--- config.mk ---
export PLATFORM = asap7
export DESIGN_NAME = uart_tx_fifo
export DESIGN_NICKNAME = d
export VERILOG_FILES = /design/src/rtl/uart_tx_fifo.sv
export SDC_FILE = /design/constraint.sdc
export NUM_CORES = 1
export LEC_CHECK = 0
export ABC_AREA = 1
export BUFFER_PORTS_ARGS = -buffer_cell BUFx2_ASAP7_75t_R
export CORE_MARGIN = 1
export CORE_UTILIZATION = 50
export CORNER = TC
export CTS_CLUSTER_SIZE = 10
export DETAILED_ROUTE_END_ITERATION = 6
export PLACE_DENSITY_LB_ADDON = 0.05
export RECOVER_POWER = 50
export SLEW_MARGIN = 30
export SYNTH_ARGS = -nofsm -noshare
export SYNTH_HDL_FRONTEND = slang
export SYNTH_SLANG_ARGS = --single-unit
--- constraint.sdc ---
# times in ps, capacitances in fF
create_clock -name bitclk -period 410 [get_ports bitclk]
set_input_delay 41 -clock bitclk [delete_from_list [all_inputs] [get_ports bitclk]]
set_output_delay 41 -clock bitclk [all_outputs]
set_load 5 [all_outputs]
--- src/rtl/uart_tx_fifo.sv ---
// uart_tx_fifo
// ------------
// Byte FIFO and launch controller placed directly in front of the UART
// transmitter. Bytes written from the CPU side are buffered in a circular
// buffer and handed to the transmitter one at a time through its
// start/data/bsy handshake. Everything runs in the bitclk domain.
//
// Ports:
//   bitclk    in   bit-rate clock, all state updates on its rising edge
//   reset_n   in   asynchronous active-low reset
//   wr_en     in   write strobe, one byte offered per cycle while high
//   wr_data   in   [7:0] byte to enqueue
//   flush     in   synchronous FIFO clear (pointers and count only)
//   clr_ovf   in   synchronous clear of the sticky overflow flag
//   tx_bsy    in   transmitter busy flag
//   tx_start  out  registered one-cycle launch pulse to the transmitter
//   tx_data   out  [7:0] registered byte presented to the transmitter
//   full      out  count == DEPTH
//   empty     out  count == 0
//   count     out  [DEPTH_LOG2:0] number of stored bytes
//   overflow  out  sticky flag, set when a write to a full FIFO was dropped

module uart_tx_fifo #(
    parameter int DEPTH_LOG2 = 4
) (
    input  logic                  bitclk,
    input  logic                  reset_n,
    input  logic                  wr_en,
    input  logic [7:0]            wr_data,
    input  logic                  flush,
    input  logic                  clr_ovf,
    input  logic                  tx_bsy,
    output logic                  tx_start,
    output logic [7:0]            tx_data,
    output logic                  full,
    output logic                  empty,
    output logic [DEPTH_LOG2:0]   count,
    output logic                  overflow
);

    localparam int DEPTH = 1 << DEPTH_LOG2;
    localparam logic [DEPTH_LOG2:0] DEPTH_CNT = (DEPTH_LOG2 + 1)'(DEPTH);

    typedef enum logic [1:0] {
        IDLE,
        LAUNCH,
        WAIT_ACK,
        WAIT_DONE
    } state_t;

    state_t                 state;
    state_t                 state_next;
    logic [7:0]             mem [DEPTH];
    logic [DEPTH_LOG2-1:0]  wptr;
    logic [DEPTH_LOG2-1:0]  rptr;
    logic                   pop;
    logic                   start_next;
    logic                   wr_accept;
    logic                   wr_drop;

    // Flags come straight from the count register, so they reflect the
    // previous edge and a same-cycle pop can never make room for a write.
    assign full  = (count == DEPTH_CNT);
    assign empty = (count == '0);

    // Flush discards a concurrent write outright; it is neither stored nor
    // counted as an overflow.
    assign wr_accept = wr_en && !full && !flush;
    assign wr_drop   = wr_en &&  full && !flush;

    // Launch controller. A pop is always paired with a fresh tx_start pulse.
    // A flush in the same cycle cancels the pop and holds the current state,
    // so the controller re-evaluates against the emptied FIFO next cycle.
    always_comb begin
        state_next = state;
        pop        = 1'b0;
        start_next = 1'b0;
        case (state)
            IDLE: begin
                if (!empty && !tx_bsy && !flush) begin
                    pop        = 1'b1;
                    start_next = 1'b1;
                    state_next = LAUNCH;
                end
            end
            LAUNCH: begin
                state_next = WAIT_ACK;
            end
            WAIT_ACK: begin
                // No busy seen: the transmitter missed the pulse, so re-issue
                // it with the same tx_data and without touching the FIFO.
                if (tx_bsy) begin
                    state_next = WAIT_DONE;
                end else begin
                    start_next = 1'b1;
                    state_next = LAUNCH;
                end
            end
            WAIT_DONE: begin
                if (!tx_bsy) begin
                    if (empty) begin
                        state_next = IDLE;
                    end else if (!flush) begin
                        pop        = 1'b1;
                        start_next = 1'b1;
                        state_next = LAUNCH;
                    end
                end
            end
            default: begin
                state_next = IDLE;
            end
        endcase
    end

    // Controller registers; tx_data only moves on a pop so it stays stable
    // across retries and for the whole frame.
    always_ff @(posedge bitclk or negedge reset_n) begin
        if (!reset_n) begin
            state    <= IDLE;
            tx_start <= 1'b0;
            tx_data  <= 8'h00;
        end else begin
            state    <= state_next;
            tx_start <= start_next;
            if (pop) begin
                tx_data <= mem[rptr];
            end
        end
    end

    // Pointers, occupancy and the sticky overflow flag.
    always_ff @(posedge bitclk or negedge reset_n) begin
        if (!reset_n) begin
            wptr     <= '0;
            rptr     <= '0;
            count    <= '0;
            overflow <= 1'b0;
        end else begin
            if (flush) begin
                wptr  <= '0;
                rptr  <= '0;
                count <= '0;
            end else begin
                if (wr_accept) begin
                    wptr <= wptr + 1'b1;
                end
                if (pop) begin
                    rptr <= rptr + 1'b1;
                end
                count <= count + (DEPTH_LOG2 + 1)'(wr_accept)
                               - (DEPTH_LOG2 + 1)'(pop);
            end
            // A dropped write in the same cycle as clr_ovf keeps the flag set.
            if (wr_drop) begin
                overflow <= 1'b1;
            end else if (clr_ovf) begin
                overflow <= 1'b0;
            end
        end
    end

    // Storage array; contents are don't-care after reset since the pointers
    // and count define what is valid.
    always_ff @(posedge bitclk) begin
        if (wr_accept) begin
            mem[wptr] <= wr_data;
        end
    end

endmodule

==> reports/metrics.cfg, run 1 <==
[outcome]
status = completed

[synthesis]
async_flop_share_pct = 16.34
ys_seq_area_share_pct = 42.38
ys_types = 33
synth_ff_type = DFFHQNx1
ys_seq_elements = 153
avgSynthCellArea_sq_um = 0.1368
synthCells = 807
synth_area_sq_um = 110.4
synth_warnings = 1

[pwr]
power.density_nw_per_um2 = 13190
p_switching_uw = 519.3
power_frac_comb_pct = 31.4
ir_worst_vdd_mv = 4.003
intPower_uw = 1045
finalPower_uw = 1565
clockPowerShare_pct = 27.9
p_leak_uw = 0.1091
switching_share_pct = 33.19
p_seq_share_pct = 40.7

[drt]
drtAntennaViolNets = 0
drcViolationCount = 0
viasPerCell = 7.262
route.vias.total = 7073
routed_wl_microns = 2119
wl_per_cell_microns = 2.176
first_pass_iters = 3
drt_iter0_markers = 97

[clock_tree]
cts_tree = done
htree_levels = 4
root_buffer = BUFx4
cts_buffers = 17
clkSinkCount = 153
cts_buffer_depth = 2
clkTransAtPathRegs_ps = 16
clock_latency_ps = 86

[timing]
fmax_mhz = 2521
final-setup-viol-count = 0
drv_slew = 0
setup_tns_ps = 0
finalHoldViolations = 0
rsz0062_at_grt = no
worst_pin_slew_ps = 171.9
slew_headroom_pct = 46.29
period_minus_slack_ps = 396.7
skew_ps = 6.056
fin_crit_sh_pct = 96.75

[setup_path]
critical_path_class = reg2reg
path_cells = BUFx2, AND2x4, NAND2x1, OAI21x1, AOI21x1, OR2x2, AND2x2, INVx1, FAx1, INVx1, NOR2x1, AO32x1, XOR2x2, NOR2x1
cpMaxStageDelayCell = DFFASRHQNx1
cp_max_fo = 5
path_delay_family = simple AND/OR/NAND/NOR gates
path_buf_inv = 3
max_stage_delay_ps = 63
critPathArrivalTime_ps = 464
r2r_slack_ps = 13
cp-start-kind = flop
end_kind = flop
required_ps = 477

[worst_hold_path]
hold_path.class = in2reg

[floorplanning]
die_area_sq_um = 284.3
rows = 54
die_y_microns = 16.86
io_pins = 31
die_x_microns = 16.86
initial_utilization_pct = 51.19
core_sq_um = 215.7

[final_layout]
antenna_cells = 0
final_nets = 868
fin_cells = 974
drive_above_1_share_pct = 30.02
areaGrowthSynthToFinish_pct = 7.460

[global_route]
gr-total-overflow = 0
grt_start_max_net_pins = 68
grt_pass1_wl_microns = 3361
grt_pass1_vias = 6562
grt_busiest_layer = M2
use_m3_pct = 19.30
track_usage_pct = 9.360
m2_usage_pct = 21.89
grt_util_m4_pct = 2.299

[placement]
dp.cells = 928
hpwlAfterDp_microns = 1384
io_buffers = 30
gp_congestion = 0.5405

[run]
cap_viol_max_count = 0

## worst min-delay path: stages
cell	delay, ps
BUFx2	16
AND2x4	20
AO32x1	25
## cells in the mapped netlist, drive strengths merged (8+ instances only)
library cell | count | share of area (%)
OA21 | 73 | 6.7
OA22 | 8 | 1.1
BUF | 56 | 5.4
AOI21 | 64 | 6.8
AND2 | 31 | 2.6
NAND2 | 104 | 8.8
OAI21 | 9 | 0.95
DFFHQN | 128 | 34
NOR2 | 92 | 7.7
OR3 | 13 | 1.0
INV | 42 | 1.8
AO21 | 129 | 11
DFFASRHQN | 25 | 8.6
## logic make-up (layout without fill, tap and decap cells)
family	count (synthesis)	in the layout	synth area share (%)
fa+ha+maj	1	1	0.1848
other cells	1	25	0.03961
buf+inv	98	133	7.182
simple gates	249	249	21.12
flops	153	153	42.38
compound gates	301	301	28.51
xor+xnor	4	4	0.5809
## metrics by stage
step | hold WS (ps) | utilization (%) | area [sq um] | worst slack [ps]
after floorplan | 19.84 | - | 111.5 | 0.4292
after detailed placement | 58.39 | 52.08 | 112.4 | 0.2916
final | 4.015 | 55.01 | 118.7 | 13.31
after global routing | 0.05732 | 55.01 | 118.7 | 1.030
after global placement | 59.04 | 52.08 | 112.4 | 7.331
after CTS | 2.156 | 55.17 | 119.0 | 2.828
## area by class of cell
type / instances / area (sq um)
fillers: 1127 / 97.06
flip-flops and latches: 153 / 46.80
well taps: 108 / 3.149
tie cells: 25 / 1.094
multi-input cells: 555 / 54.95
clock inverters: 9 / 1.341
inverters: 42 / 1.983
clock buffers: 23 / 4.666
repair buffers: 59 / 4.680
## registers in the layout, indices dropped and copies added, names as in the netlist
signal	cells
tx_data	8
wptr	4
rptr	4
count	5
tx_start	1
mem	128
state	2
overflow	1
## final timing paths
path	from	endpoint	depth (start not counted)
min in group asynchronous	reset_n	tx_data[7]	3
hold / removal	wr_en	overflow	3
hold reg to reg	tx_data[3]	tx_data[3]	1
setup / recovery	count[2]	count[4]	14
max in group asynchronous	reset_n	wptr[1]	3
setup reg to reg	count[2]	count[4]	14
## power groups by stage
| stage | clock (uW) | combinational, uW | sequential (uW) |
|---|---|---|---|
| 3_5_place_dp | 0 | 487 | 652 |
| 3_3_place_gp | 0 | 481 | 651 |
| 2_1_floorplan | 0 | 427 | 646 |
| 6_report | 436 | 492 | 637 |
| 4_1_cts | 440 | 490 | 639 |
| 5_1_grt | 453 | 514 | 641 |
## what timing repair did
action / 4_1_cts / 5_1_grt
hold endpoints to repair: 35 / 0
hold buffers: 9 / 0
gates resized for setup: 0 / 1
setup buffers: 0 / 5
endpoints found under the setup margin: 0 / 1
## layer usage
layer,up-vias,wire length [microns]
M5,0,31
M1,2758,-
M3,343,1067
M6,0,0
M7,-,0
M2,3940,865
M4,32,154
## layout by cell type (no fill, tap or decap), types with 4 or more instances in the layout
master | Yosys | layout
DFFHQNx1 | 128 | 128
NAND2x1 | 94 | 102
AO21x1 | 91 | 91
NOR2x1 | 84 | 84
OA21x2 | 73 | 73
AOI21x1 | 64 | 64
BUFx2 | 35 | 46
INVx1 | 39 | 38
AO21x2 | 38 | 38
AND2x2 | 28 | 28
DFFASRHQNx1 | 25 | 25
TIEHIx1 | 1 | 25
BUFx10 | 0 | 16
OR3x1 | 13 | 13
BUFx3 | 4 | 11
OAI21x1 | 9 | 9
NOR2x2 | 8 | 8
OA22x2 | 8 | 8
AO221x1 | 7 | 7
AOI22x1 | 7 | 7
AND3x1 | 4 | 6
XOR2x2 | 4 | 4
AO32x1 | 4 | 4
No activity file was read; power rests on OpenSTA's default activity.
==> run 2: changes to the inputs <==
--- a/config.mk
+++ b/config.mk
@@ -6,14 +6,15 @@
 export NUM_CORES = 1
 export LEC_CHECK = 0
 export ABC_AREA = 1
-export BUFFER_PORTS_ARGS = -buffer_cell BUFx2_ASAP7_75t_R
+export BUFFER_PORTS_ARGS = -buffer_cell BUFx4_ASAP7_75t_R
 export CORE_MARGIN = 1
-export CORE_UTILIZATION = 50
+export CORE_UTILIZATION = 25
 export CORNER = TC
 export CTS_CLUSTER_SIZE = 10
 export DETAILED_ROUTE_END_ITERATION = 6
 export PLACE_DENSITY_LB_ADDON = 0.05
 export RECOVER_POWER = 50
+export SETUP_SLACK_MARGIN = 30.0
 export SLEW_MARGIN = 30
 export SYNTH_ARGS = -nofsm -noshare
 export SYNTH_HDL_FRONTEND = slang
==> reports/metrics.cfg, run 2 (synthesis gave the netlist of run 1 again) <==
[outcome]
status = completed

[timing]
rsz0062_at_grt = no
fin_crit_sh_pct = 90.76  ; -6.0 points
drv_slew = 0  ; unchanged
fmax_mhz = 2687  ; +6.6%
finalHoldViolations = 0  ; unchanged
final-setup-viol-count = 0  ; unchanged
period_minus_slack_ps = 372.1  ; -24.59 ps
skew_ps = 5.259  ; -0.7970 ps
worst_pin_slew_ps = 168.9  ; -2.983 ps
slew_headroom_pct = 47.22  ; +0.93 points
setup_tns_ps = 0  ; unchanged

[drt]
drt_iter0_markers = 133  ; +37%
dr_wl_m3_microns = 1318  ; +24%
drt-m2-wl_microns = 1260  ; +46%
first_pass_iters = 3  ; unchanged
drtAntennaViolNets = 0  ; unchanged
wl_per_cell_microns = 2.642  ; +21%
viasPerCell = 6.916  ; -4.8%
wl_m4_microns = 101  ; -34%
routed_wl_microns = 2727  ; +29%
route.vias.total = 7137  ; +0.90%
drcViolationCount = 0  ; unchanged

[final_layout]
final_area_sq_um = 121.9  ; +2.7%
reg_top3 = mem x128, tx_data x8, count x5
areaGrowthSynthToFinish_pct = 10.35
final_nets = 880  ; +1.4%
fin_cells = 1032  ; +6.0%
nFillCells = 1952  ; +73%
layout_commonest_cell = DFFHQNx1
largest_reg_flops = 128  ; unchanged
largest_register = mem
mostFrequentLayoutCells = DFFHQNx1 (128), NAND2x1 (99), AO21x1 (91)
antenna_cells = 0  ; unchanged
drive_above_1_share_pct = 31.32  ; +1.3 points

[floorplanning]
core_sq_um = 435.6  ; +100%
rows = 77  ; +43%
io_pins = 31  ; unchanged
initial_utilization_pct = 25.35  ; -26 points
die_area_sq_um = 529.8  ; +86%
die_x_microns = 23.02  ; +37%
die_y_microns = 23.02  ; +37%

[clock_tree]
cts_buffers = 17  ; unchanged
root_buffer = BUFx4
clock_latency_ps = 86  ; about the same
htree_levels = 4  ; unchanged
cts_tree = done
cts_buffer_depth = 2  ; unchanged
clkTransAtPathRegs_ps = 16  ; about the same
clkSinkCount = 153  ; unchanged

[setup_path]
path_delay_family = simple AND/OR/NAND/NOR gates
path_buf_inv = 3  ; unchanged
critPathArrivalTime_ps = 443  ; -22 ps
cp_max_fo = 5  ; unchanged
reg2reg_from = count[1]
max_stage_delay_ps = 61  ; -2 ps
path_cells = BUFx2, AND2x2, NAND2x2, OAI21x1, AOI21x1, OR2x2, AND2x2, INVx3, FAx1, INVx1, NOR2x1, AO32x1, XOR2x2, NOR2x1
required_ps = 481  ; +3 ps
r2r_slack_ps = 38  ; +25 ps
cpMaxStageDelayCell = DFFASRHQNx1
r2r_cells = 14  ; unchanged
r2r-end = count[4]
critical_path_class = reg2reg
cp-start-kind = flop
end_kind = flop

[pwr]
ir_worst_vdd_mv = 3.603  ; -10%
p_leak_uw = 0.1128  ; +3.4%
p_seq_share_pct = 38.9  ; -1.8 points
intPower_uw = 1104  ; +5.6%
clockPowerShare_pct = 28.6  ; +0.7 points
switching_share_pct = 32.31  ; -0.88 points
power.density_nw_per_um2 = 13390  ; +1.5%
finalPower_uw = 1631  ; +4.3%
p_switching_uw = 527.1  ; +1.5%
power_frac_comb_pct = 32.4  ; +1.0 points

[worst_hold_path]
hold_path.class = in2reg
whs_path_depth = 2  ; -1
whs_endpoint = mem[0][6]
hp-start = wr_data[6]

[placement]
hpwlAfterDp_microns = 1713  ; +24%
io_buffers = 30  ; unchanged
gp_congestion = 0.5205  ; -3.7%
dp.cells = 975  ; +5.1%
placed_cell_area_sq_um = 114.7  ; +2.1%

[run]
cap_viol_max_count = 0  ; unchanged

[global_route]
grt_start_max_net_pins = 45  ; -34%
gr-total-overflow = 0  ; unchanged
track_usage_pct = 6.333  ; -3.0 points
grt_pass1_wl_microns = 4011  ; +19%
grt_pass1_vias = 6508  ; -0.82%

[run 2: cell types whose count changed in the layout (fill, tap and decap cells not counted), moves of 2 or more]
cell,before,now
BUFx4,1,31
BUFx2,46,28
BUFx3,11,14
INVx6,3,0
NAND2x1,102,99
NAND2x2,2,5
BUFx10,16,18
BUFx4f,3,1
INVx5,1,3
[run 2: worst max path at each step]
stage | from | endpoint | cells past startpoint
after floorplan | count[1] | count[4] | 13
after global placement | flush | count[4] | 15
after detailed placement | flush | count[4] | 15
after CTS | count[0] | count[4] | 14
after global routing | count[1] | count[4] | 14
final | count[1] | count[4] | 14
[run 2: repair_timing]
action | 4_1_cts | 5_1_grt
hold buffers | 13 | 3
resized for setup | 0 | 0
pin swaps | 0 | 3
endpoints found under the hold margin | 95 | 3
setup endpoints to repair | 1 | 1
setup buffers | 4 | 5
[run 2: per-layer routing]
metal	track usage, %	share of wire [%]	vias to the layer above
M1	-	-	2782
M2	15.29	46	4108
M3	12.59	48	214
M4	1.393	3.7	33
M5	1.558	1.7	0
M6	0	0	0
M7	0	0	-
[run 2: layout make-up]
| type | instances | area (sq um) | area share [%] |
|---|---|---|---|
| tap | 154 | 4.491 | 3.685 |
| inverter | 42 | 1.997 | 1.639 |
| clock inverter | 6 | 0.5249 | 0.4307 |
| clock buffer | 26 | 5.424 | 4.451 |
| sequential | 153 | 46.80 | 38.41 |
| multi-input combinational | 555 | 55.13 | 45.24 |
| timing repair buffer | 71 | 6.401 | 5.252 |
| tie | 25 | 1.094 | 0.8973 |
[run 2: power groups by stage]
stage / Clock, uW / Combinational (uW) / Sequential (uW)
floorplan: 0 / 429 / 646
global placement: 0 / 518 / 654
detailed placement: 0 / 518 / 654
CTS: 475 / 533 / 636
global route: 488 / 560 / 640
finish: 467 / 529 / 635
[run 2: per-stage QoR]
step                      utilization, %  hold WS [ps]  setup WS [ps]
after floorplan                        -         19.84          9.667
after global placement             26.33         59.06          13.27
after detailed placement           26.33         59.58          14.28
after CTS                          27.99        0.3931          30.89
after global routing               27.98        0.3597          20.42
final                              27.98         7.291          37.90
==> run 3: changes to the inputs <==
--- a/config.mk
+++ b/config.mk
@@ -7,11 +7,13 @@
 export LEC_CHECK = 0
 export ABC_AREA = 1
 export BUFFER_PORTS_ARGS = -buffer_cell BUFx4_ASAP7_75t_R
+export CAP_MARGIN = 10
 export CORE_MARGIN = 1
 export CORE_UTILIZATION = 25
 export CORNER = TC
 export CTS_CLUSTER_SIZE = 10
 export DETAILED_ROUTE_END_ITERATION = 6
+export GPL_TIMING_DRIVEN = 0
 export PLACE_DENSITY_LB_ADDON = 0.05
 export RECOVER_POWER = 50
 export SETUP_SLACK_MARGIN = 30.0
==> constraint.sdc (replaced) <==
# times in ps, capacitances in fF
create_clock -name bitclk -period 460 [get_ports bitclk]
set_input_delay 46 -clock bitclk [delete_from_list [all_inputs] [get_ports bitclk]]
set_output_delay 46 -clock bitclk [all_outputs]
set_load 5 [all_outputs]
==> reports/metrics.cfg, run 3 (synthesis gave the netlist of run 1 again) <==
[setup_path]
critical_path_class = reg2reg
path_cells = XOR2x2, INVx1, NAND2x1, NOR2x2, OR2x2, AND2x2, INVx1, FAx1, INVx1, NOR2x1, AO32x1, XOR2x2, NOR2x1
required_ps = 529  ; +49 ps
cpMaxStageDelayCell = DFFASRHQNx1
cp.depth = 13  ; -1
end_kind = flop
path_delay_family = simple AND/OR/NAND/NOR gates
cp-start-kind = flop
r2r_cells = 13  ; -1
cp_max_fo = 4  ; -1
max_stage_delay_ps = 73  ; +11 ps
path_buf_inv = 3  ; unchanged
r2r_slack_ps = 41  ; +3 ps
crit_top_cell = INVx1
critPathArrivalTime_ps = 488  ; +46 ps

[floorplanning]
die_y_microns = 23.02  ; unchanged
io_pins = 31  ; unchanged
core_sq_um = 435.6  ; unchanged
initial_utilization_pct = 25.35  ; unchanged
rows = 77  ; unchanged
die_x_microns = 23.02  ; unchanged
die_area_sq_um = 529.8  ; unchanged

[clock_tree]
cts_buffer_depth = 2  ; unchanged
clock_latency_ps = 93  ; +7 ps
clkSinkCount = 153  ; unchanged
cts_buffers = 17  ; unchanged
cts_tree = done
root_buffer = BUFx4
clkTransAtPathRegs_ps = 16  ; about the same
htree_levels = 4  ; unchanged

[drt]
wl_m4_microns = 113  ; +12%
route.vias.total = 7288  ; +2.1%
drcViolationCount = 0  ; unchanged
viasPerCell = 6.818  ; -1.4%
routed_wl_microns = 2933  ; +7.6%
first_pass_iters = 4  ; +1
drtAntennaViolNets = 0  ; unchanged
drt_iter0_markers = 100  ; -25%
dr_wl_m3_microns = 1455  ; +10%
drt-m2-wl_microns = 1317  ; +4.5%
wl_per_cell_microns = 2.744  ; +3.8%

[final_layout]
nFillCells = 1994  ; +2.2%
largest_register = mem
fin_cells = 1069  ; +3.6%
mostFrequentLayoutCells = DFFHQNx1 (128), NAND2x1 (102), AO21x1 (91)
final_area_sq_um = 126.4  ; +3.7%
areaGrowthSynthToFinish_pct = 14.43
layout_commonest_cell = DFFHQNx1
reg_top3 = mem x128, tx_data x8, count x5
antenna_cells = 0  ; unchanged
drive_above_1_share_pct = 33.66  ; +2.3 points
largest_reg_flops = 128  ; unchanged
final_nets = 917  ; +4.2%

[placement]
io_buffers = 29  ; -3.3%
dp.cells = 1014  ; +4.0%
placed_cell_area_sq_um = 118.9  ; +3.7%
gp_congestion = 0.5375  ; +3.3%
hpwlAfterDp_microns = 2141  ; +25%

[worst_hold_path]
whs_path_depth = 4  ; +2
hold_path.class = in2reg

[timing]
rsz0062_at_grt = no
drv_slew = 0  ; unchanged
skew_ps = 6.782  ; +1.523 ps
finalHoldViolations = 0  ; unchanged
fmax_mhz = 2386  ; -11%
whs_ps = 8.930  ; +1.639 ps
setup_tns_ps = 0  ; unchanged
period_minus_slack_ps = 419.1  ; +47.03 ps
worst_pin_slew_ps = 124.8  ; -44.11 ps
final-setup-viol-count = 0  ; unchanged
fin_crit_sh_pct = 91.11  ; +0.36 points
slew_headroom_pct = 61.01  ; +14 points

[global_route]
gr-total-overflow = 0  ; unchanged
track_usage_pct = 6.939  ; +0.61 points
grt_pass1_vias = 6816  ; +4.7%
grt_start_max_net_pins = 26  ; -42%
grt_pass1_wl_microns = 4281  ; +6.7%

[pwr]
power.density_nw_per_um2 = 11940  ; -11%
p_leak_uw = 0.1222  ; +8.3%
finalPower_uw = 1509  ; -7.5%
ir_worst_vdd_mv = 3.544  ; -1.6%

[run]
cap_viol_max_count = 0  ; unchanged

[outcome]
status = completed

[run 3: worst min-delay path, delay by kind of cell]
family          cells  cell delay, ps
buf+inv             2              33
compound gates      1              21
simple gates        1              12
[run 3: layout make-up]
type / count / area, sq um / area share (%)
plain buffers: 56 / 5.570 / 4.408
well taps: 154 / 4.491 / 3.554
inverters: 42 / 1.954 / 1.546
clock buffers: 28 / 6.459 / 5.111
repair buffers: 52 / 4.666 / 3.692
tie cells: 25 / 1.094 / 0.8654
multi-input cells: 555 / 55.01 / 43.53
clock inverters: 4 / 0.3208 / 0.2538
flip-flops and latches: 153 / 46.80 / 37.04
[run 3: final timing paths]
check | startpoint | endpoint
min in group asynchronous | reset_n | count[3]
hold / removal | flush | wptr[0]
max in group asynchronous | reset_n | tx_data[3]
hold reg to reg | tx_data[4] | tx_data[4]
setup / recovery | state[0] | count[4]
setup reg to reg | state[0] | count[4]
[run 3: metrics by stage]
step | setup WS, ps | utilization (%)
floorplan | 50.43 | -
global placement | 13.16 | 27.30
detailed placement | 15.37 | 27.30
CTS | 32.39 | 29.15
global route | 21.79 | 29.01
finish | 40.88 | 29.01
[run 3: what timing repair did]
action / 4_1_cts / 5_1_grt
endpoints found under the hold margin: 90 / 2
resized for setup: 0 / 2
setup buffers: 1 / 4
hold buffers: 16 / 2
setup endpoints to repair: 1 / 1
cloned: 0 / 0
pin swaps: 1 / 1
[run 3: routing by layer]
metal / track usage [%] / share of wire, % / up-vias
M7: 0 / 0 / -
M6: 0 / 0 / 0
M5: 1.634 / 1.6 / 0
M4: 2.195 / 3.9 / 41
M3: 13.98 / 50 / 210
M2: 15.99 / 45 / 4181
M1: - / - / 2856
[run 3: where the power goes]
part           switching [uW]  internal, uW
logic                     252           219
registers                61.8           511
clock network             164           301
total                     477          1030
